<file path="src/rtl/i2c_byte_master_pkg.sv">
// i2c_byte_master_pkg: shared command encodings, FSM states and decode helper
package i2c_byte_master_pkg;

    typedef enum logic [1:0] {
        CMD_START = 2'b00,
        CMD_WRITE = 2'b01,
        CMD_READ  = 2'b10,
        CMD_STOP  = 2'b11
    } cmd_e;

    typedef enum logic [2:0] {
        S_IDLE,
        S_START,
        S_WR,
        S_RD,
        S_STOP,
        S_RESP
    } state_e;

    function automatic state_e cmd_state(cmd_e c);
        return c == CMD_START ? S_START : c == CMD_WRITE ? S_WR : c == CMD_READ ? S_RD : S_STOP;
    endfunction

endpackage

</file>
<file path="src/rtl/i2c_byte_master_if.sv">
// i2c_byte_master_if: command/response handshake plus SCL/SDA pad signals
interface i2c_byte_master_if;
    import i2c_byte_master_pkg::*;

    logic       cmd_valid;
    logic       cmd_ready;
    cmd_e       cmd;
    logic [7:0] wdata;
    logic       mack;
    logic       rsp_valid;
    logic [7:0] rdata;
    logic       ack_n;
    logic       err;
    logic       busy;
    logic       scl_o;
    logic       sda_out;
    logic       sda_oe;
    logic       sda_i;

    modport master (
        output cmd_valid, cmd, wdata, mack, sda_i,
        input  cmd_ready, rsp_valid, rdata, ack_n, err, busy, scl_o, sda_out, sda_oe
    );

    modport slave (
        input  cmd_valid, cmd, wdata, mack, sda_i,
        output cmd_ready, rsp_valid, rdata, ack_n, err, busy, scl_o, sda_out, sda_oe
    );

endinterface

</file>
<file path="src/rtl/i2c_byte_master_qtick.sv">
// i2c_byte_master_qtick: quarter-SCL-period tick generator
module i2c_byte_master_qtick #(
    parameter int CLK_DIV = 250
) (
    input  logic clk,
    input  logic rst_n,
    input  logic en,
    input  logic clr,
    output logic qtick
);
    localparam int W = $clog2(CLK_DIV);
    localparam logic [W-1:0] TC = W'(CLK_DIV - 1);

    logic [W-1:0] cnt;

    assign qtick = en && cnt == TC;

    // count clk cycles within one quarter period, wrapping at the terminal count
    always_ff @(posedge clk or negedge rst_n) begin
        if (!rst_n) cnt <= '0;
        else if (clr || qtick) cnt <= '0;
        else if (en) cnt <= cnt + 1'b1;
    end

endmodule

</file>
<file path="src/rtl/i2c_byte_master.sv">
// i2c_byte_master: byte-level I2C master engine (START/WRITE/READ/STOP)
module i2c_byte_master
    import i2c_byte_master_pkg::*;
#(
    parameter int CLK_DIV = 250
) (
    input logic               clk,
    input logic               rst_n,
    i2c_byte_master_if.slave  bus
);
    state_e     state, state_n;
    logic [1:0] phase, phase_n;
    logic [3:0] bitc, bit_n;
    logic       held, held_n;
    logic [7:0] wbyte, wbyte_n;
    logic       mack_q, mack_n;
    logic       scl_n, oe_n, out_n;
    logic       qtick, accept, last;

    assign accept        = bus.cmd_valid && state == S_IDLE;
    assign last          = qtick && phase == 2'd3 && (state == S_START || state == S_STOP || bitc == 4'd8);
    assign bus.cmd_ready = state == S_IDLE;
    assign bus.rsp_valid = state == S_RESP;
    assign bus.busy      = state != S_IDLE;

    i2c_byte_master_qtick #(.CLK_DIV(CLK_DIV)) u_qtick (
        .clk   (clk),
        .rst_n (rst_n),
        .en    (bus.busy),
        .clr   (accept),
        .qtick (qtick)
    );

    // next state, slot/phase counters and the pin levels for the coming cycle
    always_comb begin
        state_n = state;
        phase_n = phase;
        bit_n   = bitc;
        held_n  = held;
        wbyte_n = wbyte;
        mack_n  = mack_q;
        if (accept) begin
            state_n = (bus.cmd != CMD_START && !held) ? S_RESP : cmd_state(bus.cmd);
            phase_n = '0;
            bit_n   = '0;
            wbyte_n = bus.wdata;
            mack_n  = bus.mack;
        end else if (state == S_RESP) begin
            state_n = S_IDLE;
        end else if (qtick) begin
            phase_n = phase + 2'd1;
            bit_n   = (phase == 2'd3 && bitc != 4'd8) ? bitc + 4'd1 : bitc;
            state_n = last ? S_RESP : state;
            held_n  = last ? (state == S_START) || (held && state != S_STOP) : held;
        end
        scl_n = 1'b1;
        oe_n  = 1'b0;
        out_n = 1'b1;
        case (state_n)
            S_START: begin
                scl_n = phase_n[0] ^ phase_n[1];
                oe_n  = phase_n[1];
                out_n = !phase_n[1];
            end
            S_WR: begin
                scl_n = phase_n[0] ^ phase_n[1];
                oe_n  = !bit_n[3];
                out_n = bit_n[3] | wbyte_n[~bit_n[2:0]];
            end
            S_RD: begin
                scl_n = phase_n[0] ^ phase_n[1];
                oe_n  = bit_n[3] && mack_n;
                out_n = !(bit_n[3] && mack_n);
            end
            S_STOP: begin
                scl_n = phase_n != 2'd0;
                oe_n  = !phase_n[1];
                out_n = phase_n[1];
            end
            default: begin
                scl_n = !held_n;
                oe_n  = held_n;
                out_n = !held_n;
            end
        endcase
    end

    // FSM state, counters and glitch-free registered pin outputs
    always_ff @(posedge clk or negedge rst_n) begin
        if (!rst_n) begin
            state       <= S_IDLE;
            phase       <= '0;
            bitc        <= '0;
            held        <= 1'b0;
            wbyte       <= '0;
            mack_q      <= 1'b0;
            bus.scl_o   <= 1'b1;
            bus.sda_oe  <= 1'b0;
            bus.sda_out <= 1'b1;
        end else begin
            state       <= state_n;
            phase       <= phase_n;
            bitc        <= bit_n;
            held        <= held_n;
            wbyte       <= wbyte_n;
            mack_q      <= mack_n;
            bus.scl_o   <= scl_n;
            bus.sda_oe  <= oe_n;
            bus.sda_out <= out_n;
        end
    end

    // response status at accept; SDA sampled at the end of the second SCL-high quarter
    always_ff @(posedge clk or negedge rst_n) begin
        if (!rst_n) begin
            bus.rdata <= '0;
            bus.ack_n <= 1'b0;
            bus.err   <= 1'b0;
        end else if (accept) begin
            bus.ack_n <= 1'b0;
            bus.err   <= bus.cmd != CMD_START && !held;
        end else if (qtick && phase == 2'd2) begin
            if (state == S_WR && bitc[3]) bus.ack_n <= bus.sda_i;
            if (state == S_RD && !bitc[3]) bus.rdata <= {bus.rdata[6:0], bus.sda_i};
        end
    end

endmodule
</file>
<file path="src/flat_wrapper.sv">
// flat-port wrapper written by rule: the top's interface ports become plain ports
module i2c_byte_master_flat import i2c_byte_master_pkg::*;
#(
    parameter int CLK_DIV = 250
)
  (clk, rst_n, bus_cmd_valid, bus_cmd, bus_wdata, bus_mack, bus_sda_i, bus_cmd_ready, bus_rsp_valid, bus_rdata, bus_ack_n, bus_err, bus_busy, bus_scl_o, bus_sda_out, bus_sda_oe);
  i2c_byte_master_if bus_i ();
  input logic clk;
  input logic rst_n;
  input wire logic [$bits(bus_i.cmd_valid)-1:0] bus_cmd_valid;
  input wire logic [$bits(bus_i.cmd)-1:0] bus_cmd;
  input wire logic [$bits(bus_i.wdata)-1:0] bus_wdata;
  input wire logic [$bits(bus_i.mack)-1:0] bus_mack;
  input wire logic [$bits(bus_i.sda_i)-1:0] bus_sda_i;
  output wire logic [$bits(bus_i.cmd_ready)-1:0] bus_cmd_ready;
  output wire logic [$bits(bus_i.rsp_valid)-1:0] bus_rsp_valid;
  output wire logic [$bits(bus_i.rdata)-1:0] bus_rdata;
  output wire logic [$bits(bus_i.ack_n)-1:0] bus_ack_n;
  output wire logic [$bits(bus_i.err)-1:0] bus_err;
  output wire logic [$bits(bus_i.busy)-1:0] bus_busy;
  output wire logic [$bits(bus_i.scl_o)-1:0] bus_scl_o;
  output wire logic [$bits(bus_i.sda_out)-1:0] bus_sda_out;
  output wire logic [$bits(bus_i.sda_oe)-1:0] bus_sda_oe;
  assign bus_i.cmd_valid = bus_cmd_valid;
  assign bus_i.cmd = bus_cmd;
  assign bus_i.wdata = bus_wdata;
  assign bus_i.mack = bus_mack;
  assign bus_i.sda_i = bus_sda_i;
  assign bus_cmd_ready = bus_i.cmd_ready;
  assign bus_rsp_valid = bus_i.rsp_valid;
  assign bus_rdata = bus_i.rdata;
  assign bus_ack_n = bus_i.ack_n;
  assign bus_err = bus_i.err;
  assign bus_busy = bus_i.busy;
  assign bus_scl_o = bus_i.scl_o;
  assign bus_sda_out = bus_i.sda_out;
  assign bus_sda_oe = bus_i.sda_oe;
  i2c_byte_master #(.CLK_DIV(CLK_DIV)) u_core (.clk(clk), .rst_n(rst_n), .bus(bus_i));
endmodule
</file>
<file path="config.mk">
export PLATFORM = ihp-sg13g2
export DESIGN_NAME = i2c_byte_master_flat
export DESIGN_NICKNAME = d
export VERILOG_FILES = /design/src/rtl/i2c_byte_master_pkg.sv /design/src/rtl/i2c_byte_master_if.sv /design/src/rtl/i2c_byte_master_qtick.sv /design/src/rtl/i2c_byte_master.sv /design/src/flat_wrapper.sv
export SDC_FILE = /design/constraint.sdc
export NUM_CORES = 1
export LEC_CHECK = 0
export BUFFER_PORTS_ARGS = -buffer_cell sg13g2_buf_2
export CAP_MARGIN = 25
export CORE_MARGIN = 20
export CORE_UTILIZATION = 55
export CTS_CLUSTER_SIZE = 7
export DETAILED_ROUTE_END_ITERATION = 8
export PLACE_DENSITY = 0.74
export SYNTH_ARGS = -nofsm -noshare
export SYNTH_HDL_FRONTEND = slang
export SYNTH_SLANG_ARGS = --single-unit
</file>
<file path="constraint.sdc">
create_clock -name clk -period 1.6 [get_ports clk]
set_clock_uncertainty 0.1 [all_clocks]
set_input_delay 0 -clock clk [delete_from_list [all_inputs] [get_ports clk]]
set_output_delay 0 -clock clk [all_outputs]
set_load 0.02 [all_outputs]
</file>
==> flow_metrics.env, run 1 <==
export IMPL_maxCapViolations=0
export IMPL_crit_type="flip-flop to flip-flop"
export IMPL_cell_internal_pwr_mw=1.58
export IMPL_p_sw_share_pct=13.5
export IMPL_r2r_start="u_core.u_qtick.cnt[4]"
export IMPL_min_period_over_period_pct=97.4
export IMPL_hold_path_class="input port to flip-flop"
export IMPL_tapCellCount=0
export IMPL_setup_viol=0
export IMPL_clk_latency_ns=0.22
export IMPL_ys_seq_area_share_pct=49.7
export IMPL_cts_buffers=9
export IMPL_peakVddDrop_v=0.00305
export IMPL_cts_tree="done"
export IMPL_drive_gt1_share_pct=18.4
export IMPL_final_cells=315
export IMPL_hold_viol=0
export IMPL_die_h_um=125
export IMPL_path_clk_slew_ns=0.04
export IMPL_place_gp_congestion=0.487
export IMPL_synth_top_cells_by_area="dfrbpq_1 50%, mux2_1 7.8%, o21ai_1 6.7%"
export IMPL_grt_overflow=0
export IMPL_pwr_share_comb_pct=4.3
export IMPL_p_switching_mw=0.247
export IMPL_crit_required_ns=1.59
export IMPL_num_rows=21
export IMPL_place_port_buffers=30
export IMPL_clkSinkCount=40
export IMPL_syn_num_nets=250
export IMPL_ys_seq_elements=40
export IMPL_first_pass_iters=4
export IMPL_rsz0062_at_grt="true"
export IMPL_max_clock_freq_mhz=642
export IMPL_layout_nets=332
export IMPL_core_um2=6710
export IMPL_diodes=0
export IMPL_finalPower_mw=1.83
export IMPL_clk_path_buf_depth=2
export IMPL_reg2reg_depth=8
export IMPL_synthCells=235
export IMPL_place_hpwl_um=5470
export IMPL_first_global_vias=1932
export IMPL_antenna_found_initial=0
export IMPL_track_usage_pct=6.54
export IMPL_leakagePower_nw=150
export IMPL_final_util_pct=71.2
export IMPL_synth_top_area_cell="dfrbpq_1"
export IMPL_period_minus_slack_ns=1.56
export IMPL_synth_avg_cell_area_um2=16.8
export IMPL_endpoint_kind="flip-flop"
export IMPL_crit_path_max_fanout=7
export IMPL_pwr_share_seq_pct=73.2
export IMPL_vias=1928
export IMPL_status="completed"
export IMPL_viasPerCell=6.12
export IMPL_cts_root_buffer="buf_4"
export IMPL_synth_warnings=1
export IMPL_crit_end="u_core.bus.sda_out"
export IMPL_dieArea_um2=15600
export IMPL_synth_distinct_cells=34
export IMPL_relSlewSlack_pct=88.9
export IMPL_ys_flop_type="dfrbpq_1"
export IMPL_cp_startpoint="u_core.u_qtick.cnt[4]"
export IMPL_dp_cells=284
export IMPL_power_density_nw_per_um2=383
export IMPL_synth_common_cells="40 x dfrbpq_1, 29 x o21ai_1, 17 x mux2_1"
export IMPL_grt_max_degree=9
export IMPL_drv_fanout=0
export IMPL_slew_viol_final=0
export IMPL_synth_most_common_cell="dfrbpq_1"
export IMPL_start_kind="flip-flop"
export IMPL_r2r_setup_slack_ns=0.04
export IMPL_drt_iter0_drc=82
export IMPL_wl_um=7370
export IMPL_holdWs_ns=0.0233
export IMPL_synth_top_area_share_pct=49.7
export IMPL_critPathArrivalTime_ns=1.54
export IMPL_area_delta_synth_final_pct=21.1
export IMPL_drc=0
export IMPL_die_w_um=125
export IMPL_ant_nets=0
export IMPL_rr_endpoint="u_core.bus.sda_out"
export IMPL_netlist_area_um2=3950
export IMPL_htree_num_levels=3
export IMPL_pin_count=31
export IMPL_grt_pass1_wl_um=11600
export IMPL_drt_wirelength_per_cell_um=23.4
export IMPL_clkPwrFrac_pct=22.5
export IMPL_start_util_pct=58.8
export IMPL_worst_pin_slew_ns=0.279
[cell type report]
| class | instances | area, um2 |
|---|---|---|
| Multi-Input combinational cell | 171 | 1830 |
| Sequential cell | 40 | 1970 |
| Fill cell | 313 | 1930 |
| Clock buffer | 9 | 131 |
| Inverter | 17 | 94.3 |
| Timing Repair Buffer | 78 | 753 |
[state kept, by name, indices dropped and copies added (netlist names), 2 cells and up]
register	flops
u_core.bus.rdata	8
u_core.wbyte	8
u_core.bitc	4
u_core.u_qtick.cnt	8
u_core.state	3
u_core.phase	2
[placed cells by master, fill, tap and decap left out, types with 2 or more instances in the layout]
cell and n:
a21o_1 5, a21oi_1 11, a221oi_1 3, a22oi_1 2
and2_1 12, and3_1 3, buf_1 31, buf_2 33
buf_4 9, dfrbpq_1 36, dfrbpq_2 4, dlygate4sd3_1 14
inv_1 16, mux2_1 17, nand2_1 15, nand2_2 2
nand2b_1 9, nand3_1 10, nand3b_1 4, nand4_1 6
nor2_1 15, nor2_2 2, nor2b_1 2, nor2b_2 2
nor3_1 3, nor3_2 2, nor4_1 3, o21ai_1 29
or2_1 2, xnor2_1 3, xor2_1 3
[repair_timing]
item,CTS,global route
endpoints found under the setup margin,0,3
hold endpoints to repair,17,0
hold buffers,14,0
gates resized for setup,0,7
setup buffers,0,8
[cells by family after synthesis]
| group | after synthesis | share of synthesized area, % |
|---|---|---|
| compound gates | 51 | 12.7 |
| buf+inv | 24 | 4.18 |
| mux | 17 | 7.82 |
| xor+xnor | 6 | 2.21 |
| simple gates | 97 | 23.4 |
| flops | 40 | 49.7 |
[layer usage]
| layer | global-route usage [%] | vias up | routed length (um) |
|---|---|---|---|
| Metal5 | 0 | - | 0 |
| Metal3 | 10.0 | 54 | 3140 |
| Metal4 | 0.211 | 0 | 209 |
| Metal2 | 16.8 | 859 | 4020 |
| Metal1 | - | 1015 | - |
[power by group through the flow]
stage               registers, mW  clock network [mW]  logic [mW]
floorplan                    1.35                   0      0.0214
global placement             1.35                   0      0.0576
detailed placement           1.35                   0      0.0586
CTS                          1.34               0.424      0.0779
global route                 1.34               0.452      0.0854
finish                       1.34               0.412      0.0790
[how the worst min path moves through the flow]
stage / start / endpoint / slack [ns] / depth (start not counted)
6_report: bus_cmd[0] / u_core.state[1] / 0.02 / 4
5_1_grt: bus_cmd[0] / u_core.state[1] / 0.03 / 4
4_1_cts: bus_cmd[0] / u_core.state[1] / 0.009 / 4
3_5_place_dp: bus_wdata[0] / u_core.wbyte[0] / 0.07 / 3
3_3_place_gp: bus_wdata[0] / u_core.wbyte[0] / 0.06 / 3
2_1_floorplan: rst_n / u_core.bitc[0] / -0.004 / 0
[per-stage QoR]
stage                     instance area, um2  worst slack [ns]  TNS (ns)
after global placement                  4340            0.0229         0
after detailed placement                4340          -0.00873  -0.00873
after CTS                               4700           0.00905         0
after floorplan                         3950            0.0817         0
after global routing                    4780           -0.0637   -0.0677
final                                   4780            0.0416         0
[critical path: stages, from the launching register on]
cell and delay, ns:
dfrbpq_1 0.18, and4_1 0.18, nand4_1 0.09, buf_2 0.14, nor3_2 0.19, mux2_1 0.21, nand4_1 0.05, nand4_1 0.11
a221oi_1 0.17
(Power assumes the default switching activity.)
==> run 2, diff against run 1 <==
ABC_AREA = 1   (was unset)
PLACE_DENSITY = 0.75   (was 0.74)
==> run 2 against run 1 <==
Effect of this change: wire length down 11%; sequential share of layout area rose by 2.6 points; critical path depth rose by 6; largest power group unchanged.
==> flow_metrics.env, run 2 <==
export IMPL_clkSinkCount=40
export IMPL_vias=1723
export IMPL_area_delta_synth_final_pct=22.1
export IMPL_leakagePower_nw=132
export IMPL_holdWs_ns=0.0293
export IMPL_cts_buffers=9
export IMPL_synthSimpleGateAreaFrac_pct=26.9
export IMPL_first_pass_iters=4
export IMPL_critPathArrivalTime_ns=1.56
export IMPL_drt_wirelength_per_cell_um=21.3
export IMPL_status="completed"
export IMPL_htree_num_levels=3
export IMPL_setup_viol=0
export IMPL_crit_path_max_fanout=4
export IMPL_layout_commonest_cell="nand2_1"
export IMPL_diodes=0
export IMPL_synth_most_common_cell="dfrbpq_1"
export IMPL_first_global_vias=1777
export IMPL_synthCells=233
export IMPL_reg_largest_list="u_core.bus.rdata: 8 flops, u_core.u_qtick.cnt: 8 flops, u_core.wbyte: 8 flops"
export IMPL_start_kind="flip-flop"
export IMPL_ys_seq_elements=40
export IMPL_cpMaxStageDelayCell="dfrbpq_2"
export IMPL_critPathTopFamily="simple AND/OR/NAND/NOR gates"
export IMPL_yosys_area_share_xor_xnor_pct=0
export IMPL_tapCellCount=0
export IMPL_crit_required_ns=1.60
export IMPL_synth_distinct_cells=22
export IMPL_num_rows=20
export IMPL_drc=0
export IMPL_slew_viol_final=0
export IMPL_clk_path_buf_depth=2
export IMPL_cts_root_buffer="buf_4"
export IMPL_peakVddDrop_v=0.00584
export IMPL_min_period_over_period_pct=97.4
export IMPL_nFillCells=290
export IMPL_rsz0062_at_grt="true"
export IMPL_die_w_um=122
export IMPL_pin_count=31
export IMPL_hold_viol=0
export IMPL_drive_gt1_share_pct=22.3
export IMPL_ys_seq_area_share_pct=53.1
export IMPL_antenna_found_initial=0
export IMPL_ant_nets=0
export IMPL_synth_comb_area_leader="simple AND/OR/NAND/NOR gates"
export IMPL_crit_buf_inv=2
export IMPL_layout_common_cells="37 x nand2_1, 34 x inv_1, 32 x dfrbpq_1"
export IMPL_endpoint_kind="flip-flop"
export IMPL_muxShareOfSynthArea_pct=8.36
export IMPL_grt_overflow=0
export IMPL_ys_flop_type="dfrbpq_1"
export IMPL_place_hpwl_um=5160
export IMPL_die_h_um=122
export IMPL_cts_tree="done"
export IMPL_critPathMaxStageDelay_ns=0.20
export IMPL_synth_top_cells_by_area="dfrbpq_1 53%, mux2_1 8.4%, nand2_1 7.5%"
export IMPL_wl_um=6580
export IMPL_crit_type="flip-flop to flip-flop"
export IMPL_power_density_nw_per_um2=509
export IMPL_grt_max_degree=9
export IMPL_path_cells="inv_4 > nand2_2 > nor2_2 > nand3_1 > buf_4 > nor3_2 > nand3_1 > nor2b_2 > nor2_2 > nor3_2 > nand2_1 > nand2_1 > nand3_1 > a21oi_1"
export IMPL_core_um2=6170
export IMPL_synth_top_area_share_pct=53.1
export IMPL_dp_worst_setup_slack_ns=-0.0591
export IMPL_track_usage_pct=6.74
export IMPL_synth_top_area_cell="dfrbpq_1"
export IMPL_hold_path_class="input port to flip-flop"
export IMPL_clk_latency_ns=0.22
export IMPL_start_util_pct=59.8
export IMPL_viasPerCell=5.58
export IMPL_synth_avg_cell_area_um2=15.8
export IMPL_synth_common_cells="40 x dfrbpq_1, 38 x nand2_1, 35 x inv_1"
export IMPL_drt_iter0_drc=99
export IMPL_place_gp_congestion=0.474
export IMPL_syn_num_nets=248
export IMPL_path_clk_slew_ns=0.04
export IMPL_layout_nets=326
export IMPL_crit_top_cell="nand3_1"
export IMPL_setup_slack_ns=0.0417
export IMPL_synth_compound_area_share_pct=5.21
export IMPL_worst_pin_slew_ns=0.224
export IMPL_drv_fanout=0
export IMPL_dieArea_um2=14900
export IMPL_relSlewSlack_pct=91.1
export IMPL_netlist_area_um2=3690
export IMPL_period_minus_slack_ns=1.56
export IMPL_synth_warnings=1
export IMPL_max_clock_freq_mhz=642
export IMPL_place_port_buffers=30
export IMPL_maxCapViolations=0
export IMPL_grt_pass1_wl_um=10700
[run 2: changes by cell type after synthesis, moves of 8 or more]
cell and change:
nor3_1 +8, nand3_1 +11, nand2_1 +23, and2_1 -11
o21ai_1 -22, inv_1 +19
[run 2: stage by stage]
step | power (mW) | area [um2] | std cells | utilization, % | setup TNS [ns]
detailed placement | 1.86 | 4120 | 284 | 66.8 | -0.0990
global route | 2.39 | 4510 | 309 | 73.0 | -0.125
global placement | 1.84 | 4120 | 284 | 66.8 | 0
finish | 2.29 | 4510 | 309 | 73.0 | 0
CTS | 2.29 | 4470 | 307 | 72.5 | 0
floorplan | 1.76 | 3690 | 233 | - | 0
[run 2: path summary, 6_finish.rpt]
kind | startpoint | to | slack [ns] | cells past startpoint
max reg2reg | u_core.u_qtick.cnt[1] | u_core.bus.sda_out | 0.04 | 14
max | u_core.u_qtick.cnt[1] | u_core.bus.sda_out | 0.04 | 14
max in group asynchronous | rst_n | u_core.bus.err | 0.72 | 4
min | bus_cmd[1] | u_core.bus.err | 0.03 | 4
min in group asynchronous | rst_n | u_core.bus.sda_oe | 0.27 | 2
min reg2reg | u_core.u_qtick.cnt[4] | u_core.u_qtick.cnt[4] | 0.20 | 2
[run 2: layout make-up]
cell class / count / area [um2] / share of cell area [%]
clock buffers: 9 / 131 / 2.90
inverters: 39 / 232 / 5.16
multi-input cells: 153 / 1500 / 33.2
flip-flops and latches: 40 / 1970 / 43.8
repair buffers: 68 / 673 / 14.9
[run 2: metal layers]
layer / up-vias / routed length [um] / global-route usage [%] / part of all wire (%)
Metal5: - / 0 / 0 / 0
Metal4: 0 / 97 / 0.0651 / 1.5
Metal2: 745 / 3910 / 17.7 / 59
Metal3: 33 / 2570 / 10.1 / 39
Metal1: 945 / - / - / -
[run 2: repair_timing]
item	in CTS	in global routing
hold endpoints to repair	16	0
setup endpoints to repair	2	3
gates resized for setup	0	10
pin swaps	2	5
hold buffers	12	0
setup buffers	2	2
[run 2: kinds of logic (layout without fill, tap and decap cells)]
family,after synthesis,in the layout
and+or+nand+nor,115,115
AOI/OAI and AO/OA,21,21
muxes,17,17
buffers and inverters,40,116
DFF,40,40
[run 2: where the power goes]
group | switching (mW) | internal, mW
Sequential | 0.0615 | 1.51
Combinational | 0.178 | 0.131
Clock | 0.206 | 0.206
[run 2: worst reg2reg max path, stage delays in order, from the launching register on]
cell      delay (ns)
dfrbpq_2        0.20
inv_4           0.03
nand2_2         0.04
nor2_2          0.05
nand3_1         0.07
buf_4           0.10
nor3_2          0.12
nand3_1         0.17
nor2b_2         0.11
nor2_2          0.05
nor3_2          0.14
nand2_1         0.08
nand2_1         0.04
nand3_1         0.07
a21oi_1         0.06
